<file path="src/rtl/param_updown_counter_pkg.sv">
// param_counter_pkg
//   Shared definitions for the parameterised up/down counter:
//   - MODE_* : encodings of the 2-bit mode input (2'b11 behaves as WRAP)
//   - state_t: count FSM states (RUN counts, DONE parks after a ONESHOT)
package param_counter_pkg;

    localparam logic [1:0] MODE_WRAP    = 2'b00;
    localparam logic [1:0] MODE_SAT     = 2'b01;
    localparam logic [1:0] MODE_ONESHOT = 2'b10;

    typedef enum logic {
        RUN  = 1'b0,
        DONE = 1'b1
    } state_t;

endpackage

</file>
<file path="src/rtl/cnt_prescaler.sv">
// cnt_prescaler
//   Divides enabled cycles: tick is high on every (pre_div+1)-th cycle with en=1.
//   Ports:
//     clk     - clock, rising edge
//     reset   - synchronous, active-high; clears the divider count
//     en      - count enable; en=0 holds the divider count
//     clr     - synchronous clear of the divider count (used on load)
//     pre_div - divisor minus one
//     tick    - high during the enabled cycle on which the count matches pre_div
import param_counter_pkg::*;

module cnt_prescaler #(
    parameter int unsigned PRE_W = 4
) (
    input  logic             clk,
    input  logic             reset,
    input  logic             en,
    input  logic             clr,
    input  logic [PRE_W-1:0] pre_div,
    output logic             tick
);

    logic [PRE_W-1:0] pre_cnt;

    // Decoded from the registered count so the parent can act in the same cycle.
    assign tick = en && (pre_cnt == pre_div);

    always_ff @(posedge clk) begin
        if (reset || clr) begin
            pre_cnt <= '0;
        end else if (en) begin
            pre_cnt <= tick ? '0 : pre_cnt + 1'b1;
        end
    end

endmodule

</file>
<file path="src/rtl/param_updown_counter.sv">
// param_updown_counter
//   Prescaled up/down counter with WRAP, SAT and ONESHOT terminal behaviour.
//   Ports:
//     clk      - clock, rising edge
//     reset    - synchronous, active-high
//     en       - count enable (gates the prescaler)
//     dir      - 0 up, 1 down
//     mode     - 00 WRAP, 01 SAT, 10 ONESHOT, 11 WRAP
//     load     - synchronous load strobe, overrides a coincident tick
//     load_val - value to load, clipped to max_val
//     max_val  - up-count terminal value
//     pre_div  - prescaler divisor minus one
//     q        - registered count
//     tc       - one-cycle pulse after q is written with the terminal value
//     done     - level, set when a ONESHOT reaches terminal
//     ovf      - sticky wrap flag, cleared by load or reset
import param_counter_pkg::*;

module param_updown_counter #(
    parameter int unsigned WIDTH = 8,
    parameter int unsigned PRE_W = 4
) (
    input  logic             clk,
    input  logic             reset,
    input  logic             en,
    input  logic             dir,
    input  logic [1:0]       mode,
    input  logic             load,
    input  logic [WIDTH-1:0] load_val,
    input  logic [WIDTH-1:0] max_val,
    input  logic [PRE_W-1:0] pre_div,
    output logic [WIDTH-1:0] q,
    output logic             tc,
    output logic             done,
    output logic             ovf
);

    state_t           state;
    logic             tick;
    logic [WIDTH-1:0] load_clip;
    logic [WIDTH-1:0] q_next;
    logic             at_term;
    logic             reach_term;

    cnt_prescaler #(
        .PRE_W (PRE_W)
    ) u_prescaler (
        .clk     (clk),
        .reset   (reset),
        .en      (en),
        .clr     (load),
        .pre_div (pre_div),
        .tick    (tick)
    );

    always_comb begin
        load_clip  = (load_val > max_val) ? max_val : load_val;
        q_next     = dir ? (q - 1'b1) : (q + 1'b1);
        // Up terminal uses >= so a runtime-lowered max_val still terminates.
        at_term    = dir ? (q == '0) : (q >= max_val);
        reach_term = dir ? (q_next == '0) : (q_next == max_val);
    end

    always_ff @(posedge clk) begin
        if (reset) begin
            q     <= '0;
            tc    <= 1'b0;
            done  <= 1'b0;
            ovf   <= 1'b0;
            state <= RUN;
        end else begin
            tc <= 1'b0;
            if (load) begin
                q     <= load_clip;
                ovf   <= 1'b0;
                done  <= 1'b0;
                state <= RUN;
            end else if (tick && state == RUN) begin
                if (!at_term) begin
                    q <= q_next;
                    if (reach_term) begin
                        tc <= 1'b1;
                        if (mode == MODE_ONESHOT) begin
                            state <= DONE;
                            done  <= 1'b1;
                        end
                    end
                end else if (mode == MODE_ONESHOT) begin
                    state <= DONE;
                    done  <= 1'b1;
                end else if (mode != MODE_SAT) begin
                    // Down wrap lands on max_val (a terminal write); up wrap
                    // lands on 0, which is terminal only when max_val is 0.
                    q   <= dir ? max_val : '0;
                    ovf <= 1'b1;
                    tc  <= dir ? 1'b1 : (max_val == '0);
                end
            end
        end
    end

endmodule

</file>
<file path="config.mk">
export PLATFORM = ihp-sg13g2
export DESIGN_NAME = param_updown_counter
export DESIGN_NICKNAME = d
export VERILOG_FILES = /design/src/rtl/param_updown_counter_pkg.sv /design/src/rtl/cnt_prescaler.sv /design/src/rtl/param_updown_counter.sv
export SDC_FILE = /design/constraint.sdc
export NUM_CORES = 1
export LEC_CHECK = 0
export BUFFER_PORTS_ARGS = -buffer_cell sg13g2_buf_2
export CORE_ASPECT_RATIO = 0.8
export CORE_MARGIN = 20
export CORE_UTILIZATION = 35
export CTS_CLUSTER_DIAMETER = 60
export CTS_CLUSTER_SIZE = 7
export DETAILED_ROUTE_END_ITERATION = 16
export SLEW_MARGIN = 20
export SYNTH_ARGS = -nofsm -noshare
export SYNTH_HDL_FRONTEND = slang
export SYNTH_SLANG_ARGS = --single-unit
</file>
<file path="constraint.sdc">
create_clock -name clk -period 4.3 [get_ports clk]
set_input_delay 0.43 -clock clk [delete_from_list [all_inputs] [get_ports clk]]
set_output_delay 0.43 -clock clk [all_outputs]
set_load 0.05 [all_outputs]
</file>
==> results of run 1 <==
## area by class of cell
| cell class | instances | area share |
|---|---|---|
| clock buffers | 5 | 0.01988 |
| repair buffers | 47 | 0.1118 |
| multi-input cells | 210 | 0.6054 |
| tie cells | 16 | 0.03181 |
| inverters | 11 | 0.01640 |
| flip-flops and latches | 16 | 0.2147 |
## routing by layer
layer / up-vias / share of wire / global-route usage
Metal1: 985 / - / -
Metal2: 834 / 0.51 / 0.1245
Metal3: 43 / 0.48 / 0.09002
Metal4: 0 / 0.018 / 0
Metal5: - / 0 / 0
## state kept, by name, indices dropped and copies added (netlist names)
signal / flops
done: 1
ovf: 1
q: 8
state: 1
tc: 1
u_prescaler.pre_cnt: 4
## power by group
| group | switching [mW] | internal (mW) |
|---|---|---|
| clock | 0.0315 | 0.0425 |
| sequential | 0.00971 | 0.212 |
| combinational | 0.0894 | 0.0646 |
| total | 0.131 | 0.319 |
## worst register-to-register path, delay by kind of cell, from the launching register on
kind / cells / stage delay (ns)
DFF: 1 / 0.22
and+or+nand+nor: 2 / 0.45
xor gates and xnor gates: 1 / 0.10
AOI/OAI and AO/OA: 5 / 0.67
buffers and inverters: 1 / 0.17
## per-stage QoR
step,setup WS (ns),hold WS [ns],cells
global placement,2.397,0.2821,300
global route,2.349,0.3178,305
detailed placement,2.409,0.2868,300
CTS,2.588,0.2964,305
finish,2.540,0.2908,305
floorplan,2.498,0.2919,265
## layout by cell type (no fill, tap or decap), types with 3 or more instances in the layout
cell type / synthesis / layout
buf_1: 4 / 10
nand3_1: 6 / 6
nor3_1: 6 / 6
buf_2: 0 / 37
nor2b_1: 13 / 13
and3_1: 5 / 5
nor2_1: 25 / 25
nand2_1: 14 / 14
buf_4: 2 / 5
inv_1: 11 / 11
xor2_1: 8 / 8
a22oi_1: 5 / 5
nor4_1: 11 / 11
a21o_1: 3 / 3
xnor2_1: 16 / 16
nand4_1: 3 / 3
a221oi_1: 14 / 14
o21ai_1: 17 / 17
dfrbpq_1: 16 / 16
mux2_1: 6 / 6
tiehi: 1 / 16
nand2b_1: 27 / 27
a21oi_1: 14 / 14
and2_1: 6 / 6
## cells in the mapped netlist (8+ instances only)
library cell	instances	area [sq um]
a21oi_1	14	127.0
nor2_1	25	181.4
xor2_1	8	116.1
dfrbpq_1	16	783.8
o21ai_1	17	154.2
inv_1	11	59.88
xnor2_1	16	232.2
nor2b_1	13	117.9
nand2b_1	27	244.9
nand2_1	14	101.6
a221oi_1	14	203.2
nor4_1	11	119.8
## cells by family after synthesis
family          after synthesis
simple gates                126
compound gates               53
xor+xnor                     24
buf+inv                      23
flops                        16
mux                           7
other cells                   1
## worst max-delay path by stage
stage          slack, ns       start    to
2_1_floorplan       2.50         dir  q[3]
3_3_place_gp        2.40  max_val[4]  q[0]
3_5_place_dp        2.41  max_val[4]  q[2]
4_1_cts             2.59        q[1]  done
5_1_grt             2.35  max_val[4]  q[1]
6_report            2.54  max_val[4]  q[2]
==> metrics.yaml, run 1 <==
worst_hold_path:
  min_path_cells: 2
  hold_class: "reg2reg"
  whs_endpoint: "ovf"
  min_from: "ovf"
place:
  hpwlAfterDp_um: 5995
  post_dp_cell_area_sq_mm: 0.003578
  io_buffers: 37
  routabilityCongestion: 0.5142
clock_tree:
  cts_resized: 0
  clk_pin_slew_ns: 0.03
  cts_hold_buf: 0
  root_buffer: "buf_4"
  cts_buffers: 5
  cts.sinks: 16
  cts_tree: "built"
  clk_latency_ns: 0.18
  cts_setup_buffers: 0
  htreeDepth: 2
  clock_path_buffers: 2
worst_setup_path:
  worstSetupPathType: "in2reg"
  worst_ep_arrival_time_ns: 1.81
  required_ns: 4.35
  rr_endpoint: "done"
  worstPathCellList: "buf_2, buf_1, nor2b_1, nor4_1, a21oi_1, a221oi_1, o21ai_1, nor2_2, nand2b_1, o21ai_1"
  cp_common_cell: "o21ai_1"
  crit_cells: 10
  critPathBufInv: 2
  worst_r2r_path_depth: 9
  cp_max_fo: 7
  r2r_start: "q[1]"
  worst_setup_path_end_kind: "register"
  cp_slowest_cell: "o21ai_1"
  r2r_slack_ns: 2.58
  critPathMaxStageDelay_ns: 0.23
  path_delay_family: "compound AO/OA/AOI/OAI gates"
  critPathLaunchType: "input pin"
sta:
  tightest_slew_ns: 0.4205
  drv_fanout: 0
  max_freq_mhz: 568.3
  skew_ns: 0.001639
  finalSetupViolCount: 0
  setup_tns_ns: 0
  max_slew_margin: 0.8323
  fin_crit_ns: 1.760
  post-route-period-util: 0.4092
  rsz0062_at_grt: "no"
  drv_slew: 0
  final-hold-violation-count: 0
cells_and_area:
  fin_nets: 334
  antenna_cells: 0
  seqCellArea_sq_um: 783.8
  final_area_sq_mm: 0.003651
  area_delta_synth_final_pct: 11.96
  fillers: 589
  layout-drive-gt1-share: 0.1574
  multi_input_comb_area_sq_mm: 0.002210
  post-route-util: 0.4083
yosys:
  synth_flop_cell: "dfrbpq_1"
  synth-simple-area-share: 0.3545
  ys_ff_latch: 16
  syn-cell-area_sq_mm: 0.003260
  synth_comb_area_leader: "simple AND/OR/NAND/NOR gates"
  synthDistinctLibCells: 32
  synth_mux_area_frac: 0.03951
  synth-compound-area-share: 0.1769
  yosys_warnings: 1
  synth_cells: 250
  syn_area_per_cell_sq_um: 13.04
  ys_seq_area_frac: 0.2404
  synth_xor_area_frac: 0.1069
routing:
  routed_wl_um: 7260
  via_per_inst: 6.105
  wl_metal2_um: 3674
  wl_metal3_um: 3451
  drtIter0Drc: 108
  vias: 1862
  remaining_drc_errors: 0
  antenna_left: 0
  drt_pre_antenna_iters: 4
  wl_metal4_um: 134
  wire_per_inst_um: 23.80
global_route:
  antenna_found_initial: 0
  grt_pass1_wl_um: 11460
  grt_max_degree: 9
  grt_pass1_vias: 1939
  grt-ovfl-total: 0
  grtUsageTotal: 0.05259
floorplanning:
  core-area_sq_mm: 0.008941
  die_h_um: 126.3
  start_util: 0.3647
  io_pins: 38
  core.rowCount: 22
  tap_cells: 0
  fp.dieW_um: 147.9
  die-area_sq_mm: 0.01868
run:
  cap_violations: 0
power_and_ir_drop:
  p_leak_nw: 340.8
  vdd_drop_max_v: 0.0005772
  p_per_area_mw_per_mm2: 123.4
  finalPower_mw: 0.4505
outcome:
  outcome: "finished, final reports clean"
(Power assumes the default switching activity.)
==> inputs of run 2 (changes only) <==
clock period = 1.7 ns   (was 4.3 ns; I/O delays follow)
==> metrics.yaml, run 2 (same netlist as run 1, synthesis figures left out) <==
worst_setup_path:
  critPathLaunchType: "register"
  r2r_slack_ns: 0.10  # -2.48 ns
  required_ns: 1.76  # -2.59 ns
  worstSetupPathType: "reg2reg"
  worst_setup_path_end_kind: "register"
  worst_ep_arrival_time_ns: 1.66  # -0.15 ns
  rr_endpoint: "done"
  r2r_start: "q[2]"
  worst_r2r_path_depth: 8  # -1
  cp_max_fo: 7  # unchanged
floorplanning:
  start_util: 0.3647  # unchanged
  die_h_um: 126.3  # unchanged
  tap_cells: 0  # unchanged
  fp.dieW_um: 147.9  # unchanged
  io_pins: 38  # unchanged
  core-area_sq_mm: 0.008941  # unchanged
  core.rowCount: 22  # unchanged
  die-area_sq_mm: 0.01868  # unchanged
global_route:
  grt-ovfl-total: 0  # unchanged
  grtUsageTotal: 0.05503  # +0.002445
  grt_pass1_wl_um: 11760  # +2.6%
  grt_max_degree: 9  # unchanged
  antenna_found_initial: 0  # unchanged
  grt_pass1_vias: 1969  # +1.5%
place:
  io_buffers: 37  # unchanged
  routabilityCongestion: 0.5078  # -1.2%
  hpwlAfterDp_um: 6061  # +1.1%
  dp.cells: 307  # +2.3%
  pre_cts_slack_ns: 0.08540  # -2.323 ns
sta:
  skew_ns: 0.01331  # +0.01167 ns
  max_slew_margin: 0.9020  # +0.06966
  drv_slew: 0  # unchanged
  fin_ws_ns: 0.1040  # -2.436 ns
  max_freq_mhz: 626.6
  drv_fanout: 0  # unchanged
  post-route-period-util: 0.9388
  setup_tns_ns: 0  # unchanged
  fin_crit_ns: 1.596
  tightest_slew_ns: 0.2458  # -0.1747 ns
  rsz0062_at_grt: "no"
  finalSetupViolCount: 0  # unchanged
  final-hold-violation-count: 0  # unchanged
worst_hold_path:
  hold_class: "in2reg"
  min_from: "reset"
  min_path_cells: 2  # unchanged
  whs_endpoint: "q[3]"
routing:
  drtIter0Drc: 108  # unchanged
  wire_per_inst_um: 23.96  # +0.66%
  vias: 1881  # +1.0%
  remaining_drc_errors: 0  # unchanged
  routed_wl_um: 7476  # +3.0%
  antenna_left: 0  # unchanged
  drt_pre_antenna_iters: 4  # unchanged
  via_per_inst: 6.029  # -1.2%
power_and_ir_drop:
  p_per_area_mw_per_mm2: 312.0  # +150%
  vdd_drop_max_v: 0.004015  # +600%
  p_leak_nw: 335.3  # -1.6%
run:
  cap_violations: 0  # unchanged
cells_and_area:
  fin_nets: 341  # +2.1%
  fillers: 591  # +0.34%
  mostFrequentLayoutCells: "buf_2, nand2b_1, nor2_1, o21ai_1"
  largest_reg_flops: 8  # unchanged
  reg_top3: "q: 8 flops, u_prescaler.pre_cnt: 4 flops"
  fin_cells: 312  # +2.3%
  area_delta_synth_final_pct: 14.19
  final_common_cell: "buf_2"
  antenna_cells: 0  # unchanged
  largest-register: "q"
  layout-drive-gt1-share: 0.1731  # +0.01570
clock_tree:
  clk_latency_ns: 0.19  # about the same
  cts_buffers: 5  # unchanged
  root_buffer: "buf_4"
  cts.sinks: 16  # unchanged
  cts_tree: "built"
  clock_path_buffers: 2  # unchanged
  htreeDepth: 2  # unchanged
  clk_pin_slew_ns: 0.04  # about the same
  cts_setup_buffers: 0  # unchanged
  cts_hold_buf: 0  # unchanged
  cts_resized: 0  # unchanged
outcome:
  outcome: "finished, final reports clean"
[run 2: per-layer routing]
layer | global-route usage | routed length (um)
Metal2 | 0.1293 | 3782
Metal4 | 0 | 146
Metal5 | 0 | 0
Metal3 | 0.09493 | 3547
[run 2: cell type report]
type / instances / area, sq um / area share
inverter: 11 / 59.88 / 0.01608
multi-input combinational: 210 / 2226 / 0.5980
sequential: 16 / 785.6 / 0.2110
clock buffer: 5 / 72.58 / 0.01949
timing repair buffer: 54 / 462.7 / 0.1243
tie: 16 / 116.1 / 0.03119
[run 2: worst max-delay path: stages (launching register included)]
cell      delay (ns)
dfrbpq_1        0.27
nor2b_2         0.17
and4_2          0.26
nor2_1          0.09
xnor2_1         0.11
nor4_1          0.20
a21oi_1         0.14
a21oi_1         0.13
a21o_1          0.10
[run 2: through the flow]
step	total power, mW	instance area, sq um	util	hold WS (ns)
2_1_floorplan	0.8661	3369	-	0.2258
4_1_cts	1.162	3703	0.4142	0.1538
6_report	1.162	3723	0.4164	0.1637
3_5_place_dp	0.9552	3631	0.4060	0.2750
3_3_place_gp	0.9553	3631	0.4060	0.2767
5_1_grt	1.224	3723	0.4164	0.1609
[run 2: worst max path at each step]
stage	start	to	cells past startpoint
CTS	q[2]	done	8
floorplan	q[4]	q[3]	9
finish	q[2]	done	8
global placement	q[2]	done	8
detailed placement	q[2]	tc	8
global route	q[2]	tc	8
[run 2: report_power, final]
group | total, mW | switching, mW | internal (mW)
Clock | 0.202 | 0.0942 | 0.108
Sequential | 0.559 | 0.0216 | 0.537
Combinational | 0.400 | 0.229 | 0.171
Total | 1.16 | 0.345 | 0.816
==> inputs of run 3 (changes only) <==
CORE_MARGIN = unset   (was 20)
CTS_BUF_LIST = sg13g2_buf_16   (was unset)
PLACE_DENSITY = 0.58   (was unset)
==> metrics.yaml, run 3 (same netlist as run 1, synthesis figures left out) <==
outcome:
  outcome: "finished, final reports clean"
worst_setup_path:
  setup.worst_path.start: "q[2]"
  worstSetupPathType: "reg2reg"
  worst_setup_path_end_kind: "register"
  worstPathCellList: "nor2b_2, and4_2, nor2_1, xnor2_1, nor4_2, a21oi_1, o21ai_1, and3_1"
  r2r_start: "q[2]"
  critPathBufInv: 0  # unchanged
  worst_ep_arrival_time_ns: 1.55  # -0.11 ns
  required_ns: 1.71  # -0.05 ns
  critPathMaxStageDelay_ns: 0.27  # about the same
  cp_slowest_cell: "and4_2"
  path_delay_family: "simple AND/OR/NAND/NOR gates"
  cp_max_fo: 7  # unchanged
  critPathLaunchType: "register"
routing:
  routed_wl_um: 7294  # -2.4%
  wire_per_inst_um: 23.38  # -2.4%
  antenna_left: 0  # unchanged
  remaining_drc_errors: 0  # unchanged
  vias: 1852  # -1.5%
  via_per_inst: 5.936  # -1.5%
  drt_pre_antenna_iters: 4  # unchanged
  drtIter0Drc: 125  # +16%
sta:
  skew_ns: 0.001286  # -0.01202 ns
  finalSetupViolCount: 0  # unchanged
  max_freq_mhz: 649.0  # +3.6%
  drv_slew: 0  # unchanged
  rsz0062_at_grt: "no"
  post-route-period-util: 0.9064  # -0.03240
  tightest_slew_ns: 0.2790  # +0.03321 ns
  final-hold-violation-count: 0  # unchanged
  setup_tns_ns: 0  # unchanged
  max_slew_margin: 0.8887  # -0.01325
  fin_crit_ns: 1.541  # -0.05507 ns
  drv_fanout: 0  # unchanged
global_route:
  grt_max_degree: 9  # unchanged
  grt_pass1_vias: 1947  # -1.1%
  grtUsageTotal: 0.05864  # +0.003612
  antenna_found_initial: 0  # unchanged
  grt_pass1_wl_um: 11720  # -0.37%
  grt-ovfl-total: 0  # unchanged
cells_and_area:
  largest_reg_flops: 8  # unchanged
  final_common_cell: "buf_2"
  antenna_cells: 0  # unchanged
  layout-drive-gt1-share: 0.1699  # -0.003205
  area_delta_synth_final_pct: 18.86
  final_area_sq_mm: 0.003876  # +4.1%
  post-route-util: 0.4334  # +0.01705
  fillers: 606  # +2.5%
  largest-register: "q"
  mostFrequentLayoutCells: "buf_2, nand2b_1, nor2_1, o21ai_1"
  reg_top3: "q: 8 flops, u_prescaler.pre_cnt: 4 flops"
  fin_nets: 341  # unchanged
place:
  routabilityCongestion: 0.4927  # -3.0%
  hpwlAfterDp_um: 6050  # -0.18%
  post_dp_cell_area_sq_mm: 0.003632  # about the same
  io_buffers: 37  # unchanged
clock_tree:
  cts.sinks: 16  # unchanged
  clk_latency_ns: 0.13  # -0.06 ns
  clock_path_buffers: 2  # unchanged
  clk_pin_slew_ns: 0.02  # -0.02 ns
  cts_buffers: 5  # unchanged
  htreeDepth: 2  # unchanged
  root_buffer: "buf_16"
  cts_tree: "built"
  cts_hold_buf: 0  # unchanged
floorplanning:
  tap_cells: 0  # unchanged
  core.rowCount: 22  # unchanged
  fp.dieW_um: 142.9  # -3.4%
  die_h_um: 121.3  # -4.0%
  io_pins: 38  # unchanged
  start_util: 0.3647  # unchanged
  core-area_sq_mm: 0.008941  # unchanged
  die-area_sq_mm: 0.01734  # -7.2%
run:
  cap_violations: 0  # unchanged
power_and_ir_drop:
  p_leak_nw: 326.2  # -2.7%
  vdd_drop_max_v: 0.004615  # +15%
  p_per_area_mw_per_mm2: 393.2  # +26%
  finalPower_mw: 1.524  # +31%
worst_hold_path:
  hold_class: "in2reg"
  min_from: "reset"
==> run 3: cell types whose count changed in the layout (fill, tap and decap cells not counted) <==
cell | before | now
buf_16 | 0 | 5
buf_4 | 5 | 0
dfrbpq_1 | 15 | 16
dfrbpq_2 | 1 | 0
==> run 3: per-layer routing <==
layer	routed length (um)	global-route usage	vias to the layer above	part of all wire
Metal5	0	0	-	0
Metal4	117	0	0	0.016
Metal3	3470	0.1019	21	0.48
Metal2	3705	0.1365	830	0.51
Metal1	-	-	1001	-
==> run 3: area by class of cell <==
type	instances	area [sq um]	area share
tie	16	116.1	0.02996
timing repair buffer	54	462.7	0.1194
clock buffer	5	226.8	0.05852
multi-input combinational	210	2226	0.5744
sequential	16	783.8	0.2022
inverter	11	59.88	0.01545
==> run 3: report_power, final <==
group	internal, mW	switching [mW]
clock	0.427	0.135
combinational	0.170	0.234
sequential	0.539	0.0188
==> run 3: path summary, 6_finish.rpt <==
check,end,slack (ns),depth (start not counted)
worst min register to register,ovf,0.28,2
worst max-delay path,tc,0.16,8
worst min-delay path,q[7],0.24,2
worst max register to register,tc,0.16,8
==> run 3: metrics by stage <==
| step | instances | setup WS [ns] | hold WS, ns |
|---|---|---|---|
| after floorplan | 265 | 0.005525 | 0.2258 |
| after global placement | 307 | 0.09402 | 0.2768 |
| after detailed placement | 307 | 0.09052 | 0.2762 |
| after CTS | 312 | 0.05607 | 0.2315 |
| after global routing | 312 | 0.02206 | 0.2328 |
| final | 312 | 0.1591 | 0.2369 |
==> run 3: repair_timing <==
item	CTS	global route
resized for setup	0	3
endpoints found under the setup margin	0	3
setup buffers	0	0
